### src/rtl/pwm_load_arbiter.sv
// Round-robin arbiter that forwards a clamped load value to a PWM as a Load/Load_en transaction.
// Latency: grant, Load and Load_en are registered one cycle after the capture edge; grants are at least PULSE_LEN+GAP_LEN+1 cycles apart.
// Backpressure: requesters hold Req until Gnt; requests seen while Busy are not queued.
module pwm_load_arbiter #(
    parameter int WIDTH     = 12,
    parameter int MAX_LOAD  = 1000,
    parameter int PULSE_LEN = 3,
    parameter int GAP_LEN   = 4
) (
    input  logic             Clock,
    input  logic             Reset_n,
    input  logic             Req0,
    input  logic [WIDTH-1:0] Load0,
    output logic             Gnt0,
    input  logic             Req1,
    input  logic [WIDTH-1:0] Load1,
    output logic             Gnt1,
    output logic [WIDTH-1:0] Load,
    output logic             Load_en,
    output logic             Busy,
    output logic             Clamp
);

    localparam int MAX_LEN = (PULSE_LEN > GAP_LEN) ? PULSE_LEN : GAP_LEN;
    localparam int CNT_W   = $clog2(MAX_LEN);
    localparam logic [CNT_W-1:0] PULSE_RLD = CNT_W'(PULSE_LEN - 1);
    localparam logic [CNT_W-1:0] GAP_RLD   = CNT_W'(GAP_LEN - 1);
    localparam logic [WIDTH-1:0] MAX_VAL   = WIDTH'(MAX_LOAD);

    typedef enum logic [1:0] {IDLE, PULSE, GAP} state_t;

    state_t           state, state_nxt;
    logic [CNT_W-1:0] cnt, cnt_nxt;
    logic             prio;
    logic             capture;
    logic             win;
    logic [WIDTH-1:0] win_val;
    logic             win_clamp;

    // prio names the requester that wins a tie; it flips to the loser after every grant
    always_comb begin
        capture   = (state == IDLE) && (Req0 || Req1);
        win       = (Req0 && Req1) ? prio : Req1;
        win_val   = win ? Load1 : Load0;
        win_clamp = (win_val > MAX_VAL);
    end

    always_comb begin
        state_nxt = state;
        cnt_nxt   = cnt;
        case (state)
            IDLE: begin
                if (capture) begin
                    state_nxt = PULSE;
                    cnt_nxt   = PULSE_RLD;
                end
            end
            PULSE: begin
                if (cnt == '0) begin
                    state_nxt = GAP;
                    cnt_nxt   = GAP_RLD;
                end else begin
                    cnt_nxt = cnt - 1'b1;
                end
            end
            GAP: begin
                if (cnt == '0) begin
                    state_nxt = IDLE;
                    cnt_nxt   = '0;
                end else begin
                    cnt_nxt = cnt - 1'b1;
                end
            end
            default: begin
                state_nxt = IDLE;
                cnt_nxt   = '0;
            end
        endcase
    end

    always_ff @(posedge Clock or negedge Reset_n) begin
        if (!Reset_n) begin
            state   <= IDLE;
            cnt     <= '0;
            prio    <= 1'b0;
            Load    <= '0;
            Load_en <= 1'b0;
            Busy    <= 1'b0;
            Gnt0    <= 1'b0;
            Gnt1    <= 1'b0;
            Clamp   <= 1'b0;
        end else begin
            state   <= state_nxt;
            cnt     <= cnt_nxt;
            Load_en <= (state_nxt == PULSE);
            Busy    <= (state_nxt != IDLE);
            Gnt0    <= capture && !win;
            Gnt1    <= capture && win;
            Clamp   <= capture && win_clamp;
            // Load only changes on a capture so the PWM synchronizer always sees a stable value
            if (capture) begin
                Load <= win_clamp ? MAX_VAL : win_val;
                prio <= ~win;
            end
        end
    end

endmodule

### config.mk
export PLATFORM = ihp-sg13g2
export DESIGN_NAME = pwm_load_arbiter
export DESIGN_NICKNAME = d
export VERILOG_FILES = /design/src/rtl/pwm_load_arbiter.sv
export SDC_FILE = /design/constraint.sdc
export NUM_CORES = 1
export LEC_CHECK = 0
export BUFFER_PORTS_ARGS = -buffer_cell sg13g2_buf_4
export CORE_MARGIN = 24
export CORE_UTILIZATION = 34
export DETAILED_ROUTE_END_ITERATION = 10
export REMOVE_ABC_BUFFERS = 1
export SKIP_LAST_GASP = 1
export SYNTH_ARGS = -nofsm -noshare
export SYNTH_HDL_FRONTEND = slang
export SYNTH_SLANG_ARGS = --single-unit
### constraint.sdc
create_clock -name Clock -period 2.2 [get_ports Clock]
set_clock_uncertainty 0.05 [all_clocks]
set_input_delay 0.22 -clock Clock [delete_from_list [all_inputs] [get_ports Clock]]
set_output_delay 0.22 -clock Clock [all_outputs]
set_load 0.005 [all_outputs]
After elaboration in Yosys (flattened, before gate mapping)
Index checks and enable logic that the tools add are counted.
W data, S select, Z words.
{ "totals": {"register_bits": 22, "in_bits": 28, "out_inout_bits": 17, "wordCells": 37} }
{ "op_classes": {"add_sub_neg": 1, "order_cmp": 1, "eq_ne": 4, "n_mux": 11, "bitwise": 1, "reduce_logical": 10} }
{ "ops": {"columns": ["operator", "count"], "rows": [
  ["$mux W12", 2],
  ["$gt A12 B10 Y1 const B", 1],
  ["$mux W2", 6],
  ["$pmux W2 S3", 2],
  ["$logic_and A1 B1 Y1", 5],
  ["$eq A2 B1 Y1 const B", 2],
  ["$logic_not A2 Y1", 2],
  ["$eq A2 B2 Y1 const B", 1],
  ["$ne A2 B2 Y1 const B", 1],
  ["$reduce_bool A2 Y1", 1],
  ["$sub A2 B1 Y2 const B", 1],
  ["$logic_not A1 Y1", 1],
  ["$logic_or A1 B1 Y1", 1],
  ["$mux W1", 1],
  ["$not A1 Y1", 1]
]} }

Logic depth before layout (Yosys ltp)
Gate-level depths: netlist of run 1.
{ "depth": {"word_depth": 5, "depth_mapped": 7, "depth_no_buf": 5} }

Worst setup path after synthesis of run 1
No wires, ideal clock.
{ "synth_path": {"kind": "input to register", "start": "input Req0", "end": "register Load[3]", "setup_time_ns": 0.127, "arrival_time_ns": 0.899, "t_required_ns": 2.023, "setup_slack_ns": 1.124, "stages": 5, "n_path_buf": 0, "cell_sequence": "nor2b_2 nor2_2 mux2_2 a21o_1 a22oi_1"} }
{ "synth_between": {"elab_chain_len": 5, "elab_cells_between_ends": 7, "classes_between": "order compare: 1; mux: 3; reduce/logical: 3"} }
{ "synth_lines": {"columns": ["element", "line", "source"], "rows": [
  ["from (decl)", "12", "input logic Req0,"],
  ["$logic_and A1 B1 Y1", "43", "win = (Req0 && Req1) ? prio : Req1;"],
  ["$mux W1", "43", null],
  ["$mux W12", "44", "win_val = win ? Load1 : Load0;"],
  ["$gt A12 B10 Y1", "45", "win_clamp = (win_val > MAX_VAL);"],
  ["$mux W12", "102", "Load <= win_clamp ? MAX_VAL : win_val;"],
  ["to (signal assigned)", "102", null],
  ["to (decl)", "18", "output logic [WIDTH-1:0] Load,"]
]} }
Parallel ways exist; a longest one is shown, timed or not.
A chain may end at the register's enable or synchronous reset.

Worst setup path after layout of run 1
{ "layout_path": {"start": "register prio", "end": "register Clamp"} }
{ "layout_between": {"elab_chain_len": 4} }
{ "layout_lines": {"columns": ["element", "line", "source"], "rows": [
  ["from (decl)", "34", "logic prio;"],
  ["from (signal assigned)", "103", "prio <= ~win;"],
  ["$mux W1", "43", null],
  ["$mux W12", "44", null],
  ["$gt A12 B10 Y1", "45", null],
  ["$logic_and A1 B1 Y1", "99", "Clamp <= capture && win_clamp;"],
  ["to (signal assigned)", "99", null],
  ["to (decl)", "21", "output logic Clamp"]
]} }
No other way between the ends.

==> results of run 1 <==
worst register-to-register path, stage delays in order (launching register included):
cell	delay (ps)
sg13g2_dfrbpq_1	210
sg13g2_nand2b_1	120
sg13g2_nand2_1	170
sg13g2_a221oi_1	270
sg13g2_nor3_1	100
sg13g2_nor3_1	140
logic make-up after synthesis:
family	count (synthesis)	synth area share, %
compound gates	36	18.0
buf+inv	14	4.69
flops	19	48.1
mux	8	8.16
other cells	1	0.375
simple gates	42	20.6
report_power, final:
part           internal (W)  switching [W]
logic              0.000243       0.000195
clock network     0.0000848      0.0000764
registers          0.000673      0.0000694
total               0.00100       0.000341
cells in the final DEF (no fill, tap or decap), drive strengths merged:
master	netlist	layout
nor2b	3	3
dfrbpq	19	19
a21oi	7	7
nand3	5	5
tielo	1	2
nor2	7	7
a22oi	5	5
nor3	4	4
or2	5	5
o21ai	21	21
nand2	6	6
and4	2	2
and2	2	2
nor4	1	1
mux2	8	8
nand2b	2	2
inv	9	10
nand3b	3	3
buf	5	52
a21o	2	2
or4	1	1
or3	1	1
a221oi	1	1
worst paths after layout:
path	end	depth (start not counted)
max	Clamp	5
min	cnt[0]	1
max reg2reg	Clamp	5
min reg2reg	Load[6]	2
max in group asynchronous	Load[1]	3
min in group Clock	Load[0]	3
metrics by stage:
stage | instance area, um2 | setup WS (ps)
global route | 2630 | 870
finish | 2630 | 990
global placement | 2550 | 944
detailed placement | 2550 | 892
CTS | 2630 | 991
floorplan | 1900 | 1110
layout make-up:
type                            count  area [um2]  share of cell area (%)
Tie cell                            2        14.5                   0.553
Clock inverter                      1        5.44                   0.207
Sequential cell                    19         931                    35.5
Multi-Input combinational cell     86         905                    34.5
Clock buffer                        5        72.6                    2.76
Timing Repair Buffer               47         646                    24.6
Inverter                            9        50.8                    1.94
routing by layer:
metal   GRT usage [%]  up-vias
Metal3           5.74        7
Metal1              -      531
Metal5              0        -
Metal4              0        0
Metal2           12.7      471
==> impl_results.html, run 1 <==
<table>
<tr><th>Metric</th><th>Value</th></tr>
<tr><th colspan="2">STA</th></tr>
<tr><td>Total negative slack for setup checks</td><td>0 ps</td></tr>
<tr><td>Final Setup Violations</td><td>0</td></tr>
<tr><td>Post-route clock period utilization</td><td>55.0%</td></tr>
<tr><td>Unrepaired setup endpoints after global routing</td><td>no</td></tr>
<tr><td>Tightest Pin Transition</td><td>229 ps</td></tr>
<tr><td>Slew margin rel.</td><td>90.9%</td></tr>
<tr><td>Highest achievable clock rate</td><td>827 MHz</td></tr>
<tr><td>Number of max-fanout violations in the final report</td><td>0</td></tr>
<tr><td>Final worst hold slack</td><td>190 ps</td></tr>
<tr><td>Pins Over Slew Limit</td><td>0</td></tr>
<tr><td>Shortest period the worst path allows</td><td>1210 ps</td></tr>
<tr><td>Count of endpoints failing hold in the final timing report</td><td>0</td></tr>
<tr><th colspan="2">Setup path</th></tr>
<tr><td>Type of element capturing the critical path</td><td>flip-flop</td></tr>
<tr><td>Category of the most critical setup path</td><td>reg -&gt; reg</td></tr>
<tr><td>Worst path bufs/invs</td><td>0</td></tr>
<tr><td>Slowest CP cell</td><td>sg13g2_a221oi_1</td></tr>
<tr><td>Worst setup startpoint</td><td>prio</td></tr>
<tr><td>Critical path peak fanout</td><td>4</td></tr>
<tr><td>Worst setup SP type</td><td>flip-flop</td></tr>
<tr><td>Kind of cell adding the most delay to the critical path</td><td>simple AND/OR/NAND/NOR gates</td></tr>
<tr><td>Worst reg2reg path startpoint</td><td>prio</td></tr>
<tr><td>Largest stage delay, worst path</td><td>270 ps</td></tr>
<tr><td>Series of cell instances along the critical path</td><td>nand2b_1, nand2_1, a221oi_1, nor3_1, nor3_1</td></tr>
<tr><td>Most common cell on crit path</td><td>sg13g2_nor3_1</td></tr>
<tr><td>Setup slack of the worst register-to-register path</td><td>990 ps</td></tr>
<tr><td>Arrival time reported for the critical path endpoint</td><td>1200 ps</td></tr>
<tr><td>Worst endpoint required time</td><td>2190 ps</td></tr>
<tr><th colspan="2">Clock network</th></tr>
<tr><td>Number of gates given a new drive strength after cts</td><td>0</td></tr>
<tr><td>Post-CTS setup buffer count</td><td>0</td></tr>
<tr><td>Insertion delay to the later sink of the worst-skew pair</td><td>180 ps</td></tr>
<tr><td>Inserted Clock Buffers</td><td>5</td></tr>
<tr><td>Clock root buffer master</td><td>sg13g2_buf_4</td></tr>
<tr><td>Number of clock sinks seen by CTS</td><td>19</td></tr>
<tr><td>Clock transition at path regs</td><td>40 ps</td></tr>
<tr><td>CTS tree</td><td>built</td></tr>
<tr><td>Maximum buffer depth of the clock tree</td><td>2</td></tr>
<tr><td>CTS H-Tree Depth</td><td>2</td></tr>
<tr><td>Count of hold-fix buffers inserted at cts</td><td>0</td></tr>
<tr><th colspan="2">Floorplan</th></tr>
<tr><td>DIE AREA</td><td>15,200 um2</td></tr>
<tr><td>Starting utilization of the core area</td><td>35.7%</td></tr>
<tr><td>Number of cell rows</td><td>19</td></tr>
<tr><td>Die span in y</td><td>123 um</td></tr>
<tr><td>Core area</td><td>5410 um2</td></tr>
<tr><td>Width of the die</td><td>123 um</td></tr>
<tr><td>Total number of tap cells</td><td>0</td></tr>
<tr><td>Number of top-level design ports</td><td>45</td></tr>
<tr><th colspan="2">Synthesis</th></tr>
<tr><td>Top cell type by total area after synthesis</td><td>sg13g2_dfrbpq_1</td></tr>
<tr><td>Sequential cell area fraction in the yosys report</td><td>48.1%</td></tr>
<tr><td>Post-Syn Instances</td><td>120</td></tr>
<tr><td>Number of synthesis warnings</td><td>1</td></tr>
<tr><td>Average cell area after synthesis</td><td>16.1 um2</td></tr>
<tr><td>Top area cells in the synthesized netlist</td><td>sg13g2_dfrbpq_1 (48%), sg13g2_o21ai_1 (9.9%), sg13g2_mux2_2 (7.2%), sg13g2_a21oi_1 (3.3%), sg13g2_a22oi_1 (2.8%)</td></tr>
<tr><td>Area share of the leading cell type in the synthesized netlist</td><td>48.1%</td></tr>
<tr><td>Library cells used by synthesis</td><td>28</td></tr>
<tr><td>Predominant post-synthesis flop cell</td><td>sg13g2_dfrbpq_1</td></tr>
<tr><td>Netlist area before placement</td><td>1930 um2</td></tr>
<tr><td>Most used standard cells in the synthesized netlist</td><td>sg13g2_o21ai_1 (21), sg13g2_dfrbpq_1 (19), sg13g2_inv_1 (8), sg13g2_a21oi_1 (7), sg13g2_mux2_2 (7)</td></tr>
<tr><td>Library cell with the highest instance count after synthesis</td><td>sg13g2_o21ai_1</td></tr>
<tr><td>Flop and latch count out of synthesis</td><td>19</td></tr>
<tr><th colspan="2">Final layout</th></tr>
<tr><td>Biggest register</td><td>Load</td></tr>
<tr><td>Count of placed standard cells in the final layout, fillers left out</td><td>169</td></tr>
<tr><td>Leading registers by flop count</td><td>Load x10, cnt x2</td></tr>
<tr><td>Antenna diodes</td><td>0</td></tr>
<tr><td>Max FFs per register</td><td>10</td></tr>
<tr><td>Nets@finish</td><td>198</td></tr>
<tr><td>Ratio of cells with drive above 1 in the final layout</td><td>34.3%</td></tr>
<tr><td>Post-layout util</td><td>48.5%</td></tr>
<tr><td>Layout area overhead</td><td>35.7%</td></tr>
<tr><td>Filler cells</td><td>319</td></tr>
<tr><th colspan="2">Run status</th></tr>
<tr><td>Outcome</td><td>complete, no violations</td></tr>
<tr><th colspan="2">Route</th></tr>
<tr><td>Number of violations reported at the end of detailed-routing iteration 0</td><td>59</td></tr>
<tr><td>Average detailed-routed wire length per instance</td><td>28.0 um</td></tr>
<tr><td>Metal4 wire len</td><td>21 um</td></tr>
<tr><td>Sum of routed wire segments on Metal2</td><td>2.99 mm</td></tr>
<tr><td>Top Layer Used</td><td>Metal4</td></tr>
<tr><td>Vias per Instance</td><td>5.97</td></tr>
<tr><td>Detailed-route wire length</td><td>4.73 mm</td></tr>
<tr><td>Detailed-routing iteration count for the pre-antenna-repair pass</td><td>4</td></tr>
<tr><td>Metal3 routed WL</td><td>1.72 mm</td></tr>
<tr><td>Number of DRC violations after detailed routing</td><td>0</td></tr>
<tr><td>Vias</td><td>1,009</td></tr>
<tr><td>Final antenna-violating net count</td><td>0</td></tr>
<tr><th colspan="2">Power</th></tr>
<tr><td>IR drop worst, VDD</td><td>3.18 mV</td></tr>
<tr><td>Leak pwr</td><td>193 nW</td></tr>
<tr><td>Power per cell area</td><td>511 nW/um2</td></tr>
<tr><td>Final Power</td><td>0.00134 W</td></tr>
<tr><th colspan="2">GRT</th></tr>
<tr><td>Number of antenna violations at the first check in global routing</td><td>0</td></tr>
<tr><td>Largest net degree at the start of global routing</td><td>9</td></tr>
<tr><td>Via count of the first global-routing pass</td><td>1,017</td></tr>
<tr><td>First-pass GRT wire length</td><td>7.25 mm</td></tr>
<tr><td>Final global-route overflow total</td><td>0</td></tr>
<tr><td>All-Layer GR Usage</td><td>4.39%</td></tr>
<tr><th colspan="2">Flow run</th></tr>
<tr><td>Number of maximum-capacitance constraint violations</td><td>0</td></tr>
<tr><th colspan="2">Placed design</th></tr>
<tr><td>Number of port buffers</td><td>42</td></tr>
<tr><td>Routability-driven placement congestion ratio</td><td>0.509</td></tr>
<tr><td>Cells after DPL</td><td>163</td></tr>
<tr><td>Detailed placer's ending HPWL</td><td>4.04 mm</td></tr>
<tr><th colspan="2">Min path</th></tr>
<tr><td>Hold WC Path Type</td><td>in -&gt; async</td></tr>
</table>
No activity file was read; power rests on OpenSTA's default activity.
==> run 2: changes to the inputs <==
Settings changed: ABC_AREA set to 1.
Clock period 2.2 ns to 1 ns, I/O delays scaled along.
==> run 2 against run 1 <==
  * The flow now finishes with violations (negative setup slack)
  * Critical path depth up 8
  * Fmax down 3.8%
  * Via count up 1.8%
  * Synthesized cell count up 7.5%
  * Combinational power rose to 2.6 times the previous value
  * Highest routed layer unchanged
==> impl_results.html, run 2 <==
<table>
<tr><th>Metric</th><th>Value</th></tr>
<tr><th colspan="2">Setup path</th></tr>
<tr><td>Worst path bufs/invs</td><td>3</td></tr>
<tr><td>Series of cell instances along the critical path</td><td>inv_4, nand2_2, nand2_2, buf_8, nand2b_1, nand2_2, nand3_1, nand2_1, nand2_2, nand2_2, nand2_2, buf_2, a21oi_1</td></tr>
<tr><td>Critical path peak fanout</td><td>8</td></tr>
<tr><td>Worst setup SP type</td><td>flip-flop</td></tr>
<tr><td>Arrival time reported for the critical path endpoint</td><td>1270 ps</td></tr>
<tr><td>Endpoint of the most critical register-to-register path</td><td>Load[0]</td></tr>
<tr><td>Largest stage delay, worst path</td><td>200 ps</td></tr>
<tr><td>Worst reg2reg path startpoint</td><td>prio</td></tr>
<tr><td>Setup slack of the worst register-to-register path</td><td>-260 ps</td></tr>
<tr><td>Worst endpoint required time</td><td>1010 ps</td></tr>
<tr><td>Most common cell on crit path</td><td>sg13g2_nand2_2</td></tr>
<tr><td>Slowest CP cell</td><td>sg13g2_dfrbpq_2</td></tr>
<tr><td>Category of the most critical setup path</td><td>reg -&gt; reg</td></tr>
<tr><td>Type of element capturing the critical path</td><td>flip-flop</td></tr>
<tr><td>Kind of cell adding the most delay to the critical path</td><td>simple AND/OR/NAND/NOR gates</td></tr>
<tr><td>Number of cells on the worst reg-to-reg path</td><td>13</td></tr>
<tr><th colspan="2">Floorplan</th></tr>
<tr><td>Width of the die</td><td>122 um</td></tr>
<tr><td>Starting utilization of the core area</td><td>35.3%</td></tr>
<tr><td>Core area</td><td>5340 um2</td></tr>
<tr><td>Number of top-level design ports</td><td>45</td></tr>
<tr><td>Number of cell rows</td><td>19</td></tr>
<tr><td>DIE AREA</td><td>15,000 um2</td></tr>
<tr><td>Total number of tap cells</td><td>0</td></tr>
<tr><td>Die span in y</td><td>122 um</td></tr>
<tr><th colspan="2">Final layout</th></tr>
<tr><td>Nets@finish</td><td>242</td></tr>
<tr><td>Biggest register</td><td>Load</td></tr>
<tr><td>Commonest cells after routing, fill and taps aside</td><td>sg13g2_buf_4 (47), sg13g2_buf_1 (36), sg13g2_dfrbpq_1 (18)</td></tr>
<tr><td>Leading registers by flop count</td><td>Load x10, cnt x2</td></tr>
<tr><td>Most common cell after layout, fill and taps aside</td><td>sg13g2_buf_4</td></tr>
<tr><td>Ratio of cells with drive above 1 in the final layout</td><td>31.0%</td></tr>
<tr><td>Max FFs per register</td><td>10</td></tr>
<tr><td>Antenna diodes</td><td>0</td></tr>
<tr><td>Design area</td><td>2870 um2</td></tr>
<tr><td>Layout area overhead</td><td>52.2%</td></tr>
<tr><th colspan="2">STA</th></tr>
<tr><td>Shortest period the worst path allows</td><td>1260 ps</td></tr>
<tr><td>Slew margin rel.</td><td>90.6%</td></tr>
<tr><td>Post-route clock period utilization</td><td>126%</td></tr>
<tr><td>Unrepaired setup endpoints after global routing</td><td>yes</td></tr>
<tr><td>Number of max-fanout violations in the final report</td><td>0</td></tr>
<tr><td>Final Worst Setup Slack</td><td>-258 ps</td></tr>
<tr><td>Tightest Pin Transition</td><td>235 ps</td></tr>
<tr><td>Final Setup Violations</td><td>10</td></tr>
<tr><td>Count of endpoints failing hold in the final timing report</td><td>0</td></tr>
<tr><td>Pins Over Slew Limit</td><td>0</td></tr>
<tr><td>Highest achievable clock rate</td><td>795 MHz</td></tr>
<tr><th colspan="2">Flow run</th></tr>
<tr><td>Number of maximum-capacitance constraint violations</td><td>0</td></tr>
<tr><th colspan="2">Power</th></tr>
<tr><td>Power per cell area</td><td>1050 nW/um2</td></tr>
<tr><td>Final Power</td><td>0.00301 W</td></tr>
<tr><td>IR drop worst, VDD</td><td>5.96 mV</td></tr>
<tr><td>Leak pwr</td><td>173 nW</td></tr>
<tr><th colspan="2">Synthesis</th></tr>
<tr><td>Top cell type by total area after synthesis</td><td>sg13g2_dfrbpq_1</td></tr>
<tr><td>Sequential cell area fraction in the yosys report</td><td>49.4%</td></tr>
<tr><td>Netlist area before placement</td><td>1890 um2</td></tr>
<tr><td>Library cells used by synthesis</td><td>23</td></tr>
<tr><td>Most used standard cells in the synthesized netlist</td><td>sg13g2_dfrbpq_1 (19), sg13g2_inv_1 (13), sg13g2_nor2_1 (13)</td></tr>
<tr><td>Post-Syn Instances</td><td>129</td></tr>
<tr><td>Flop and latch count out of synthesis</td><td>19</td></tr>
<tr><td>Top area cells in the synthesized netlist</td><td>sg13g2_dfrbpq_1 (49%), sg13g2_a21oi_1 (5.8%), sg13g2_nand2b_1 (5.8%), sg13g2_nor2b_1 (5.3%), sg13g2_nor2_1 (5.0%)</td></tr>
<tr><td>Area share of the leading cell type in the synthesized netlist</td><td>49.4%</td></tr>
<tr><td>Number of synthesis warnings</td><td>1</td></tr>
<tr><td>Average cell area after synthesis</td><td>14.6 um2</td></tr>
<tr><td>Predominant post-synthesis flop cell</td><td>sg13g2_dfrbpq_1</td></tr>
<tr><td>Library cell with the highest instance count after synthesis</td><td>sg13g2_dfrbpq_1</td></tr>
<tr><th colspan="2">Clock network</th></tr>
<tr><td>Maximum buffer depth of the clock tree</td><td>2</td></tr>
<tr><td>Clock root buffer master</td><td>sg13g2_buf_4</td></tr>
<tr><td>Clock transition at path regs</td><td>40 ps</td></tr>
<tr><td>Inserted Clock Buffers</td><td>5</td></tr>
<tr><td>CTS H-Tree Depth</td><td>2</td></tr>
<tr><td>Number of clock sinks seen by CTS</td><td>19</td></tr>
<tr><td>CTS tree</td><td>built</td></tr>
<tr><td>Count of hold-fix buffers inserted at cts</td><td>0</td></tr>
<tr><td>Insertion delay to the later sink of the worst-skew pair</td><td>180 ps</td></tr>
<tr><th colspan="2">Route</th></tr>
<tr><td>Vias per Instance</td><td>4.82</td></tr>
<tr><td>Average detailed-routed wire length per instance</td><td>21.2 um</td></tr>
<tr><td>Detailed-routing iteration count for the pre-antenna-repair pass</td><td>4</td></tr>
<tr><td>Detailed-route wire length</td><td>4.52 mm</td></tr>
<tr><td>Vias</td><td>1,027</td></tr>
<tr><td>Number of violations reported at the end of detailed-routing iteration 0</td><td>48</td></tr>
<tr><td>Number of DRC violations after detailed routing</td><td>0</td></tr>
<tr><td>Final antenna-violating net count</td><td>0</td></tr>
<tr><th colspan="2">Placed design</th></tr>
<tr><td>Routability-driven placement congestion ratio</td><td>0.513</td></tr>
<tr><td>Detailed placer's ending HPWL</td><td>3.85 mm</td></tr>
<tr><td>Standard cell area after detailed placement</td><td>2730 um2</td></tr>
<tr><td>Number of port buffers</td><td>42</td></tr>
<tr><th colspan="2">GRT</th></tr>
<tr><td>First-pass GRT wire length</td><td>7.08 mm</td></tr>
<tr><td>Largest net degree at the start of global routing</td><td>9</td></tr>
<tr><td>All-Layer GR Usage</td><td>4.25%</td></tr>
<tr><td>Number of antenna violations at the first check in global routing</td><td>0</td></tr>
<tr><td>Via count of the first global-routing pass</td><td>1,124</td></tr>
<tr><td>Final global-route overflow total</td><td>0</td></tr>
<tr><th colspan="2">Run status</th></tr>
<tr><td>Outcome</td><td>finished with violations</td></tr>
<tr><td>Violated checks</td><td>negative setup slack</td></tr>
<tr><th colspan="2">Min path</th></tr>
<tr><td>Hold WC Path Type</td><td>in -&gt; async</td></tr>
</table>
[run 2: changes by cell type after synthesis, moves of 4 or more]
cell / previous run / this run
sg13g2_or2_1: 5 / 0
sg13g2_nor2_1: 6 / 13
sg13g2_nand2_2: 0 / 4
sg13g2_o21ai_1: 21 / 10
sg13g2_a22oi_1: 5 / 1
sg13g2_nand2_1: 6 / 12
sg13g2_mux2_2: 7 / 1
sg13g2_a21oi_1: 7 / 12
sg13g2_inv_1: 8 / 13
sg13g2_nand2b_1: 2 / 12
sg13g2_nor2b_1: 2 / 11
[run 2: cell families (layout without fill, tap and decap cells)]
group	after synthesis	in the layout	share of synthesized area, %
AOI/OAI and AO/OA	24	24	11.8
buffers and inverters	20	103	7.51
other	1	2	0.385
xor gates and xnor gates	1	1	0.770
muxes	2	2	2.02
DFF	19	19	49.4
and+or+nand+nor	62	62	28.1
[run 2: layer usage]
layer | wire, um | vias up | GRT usage (%)
Metal5 | 0 | - | 0
Metal4 | 36 | 0 | 0
Metal3 | 2230 | 9 | 7.79
Metal2 | 2260 | 430 | 9.36
Metal1 | - | 588 | -
[run 2: repair_timing]
item,4_1_cts,5_1_grt
setup buffers,3,2
setup endpoints to repair,11,13
gates cloned,0,0
pin swaps,2,3
resized for setup,4,4
[run 2: worst max path at each step]
stage / slack [ps] / startpoint / endpoint / cells past startpoint
global route: -350 / prio / Load[0] / 13
finish: -260 / prio / Load[0] / 13
global placement: -190 / prio / Load[2] / 12
floorplan: -300 / Req0 / Load[7] / 5
detailed placement: -270 / prio / Load[2] / 13
CTS: -250 / prio / Load[2] / 11
[run 2: layout make-up]
class | count | area (um2)
clock buffer | 5 | 72.6
clock inverter | 1 | 5.44
fill | 322 | 2470
inverter | 14 | 81.6
multi-input combinational | 89 | 831
sequential | 19 | 933
tie | 2 | 14.5
timing repair buffer | 83 | 931
[run 2: stage by stage]
stage	TNS [ps]	hold slack, ps	instances	setup WS, ps	utilization, %
2_1_floorplan	-1910	147	124	-297	-
3_3_place_gp	-1600	244	202	-193	51.0
3_5_place_dp	-2260	250	202	-270	51.0
4_1_cts	-2110	49.9	211	-250	53.1
5_1_grt	-3180	41.3	213	-350	53.7
6_report	-2100	54.7	213	-258	53.7
[run 2: power breakdown]
part / total (W) / switching [W] / internal (W)
clock: 0.000355 / 0.000168 / 0.000186
combinational: 0.00112 / 0.000477 / 0.000644
sequential: 0.00154 / 0.000108 / 0.00143
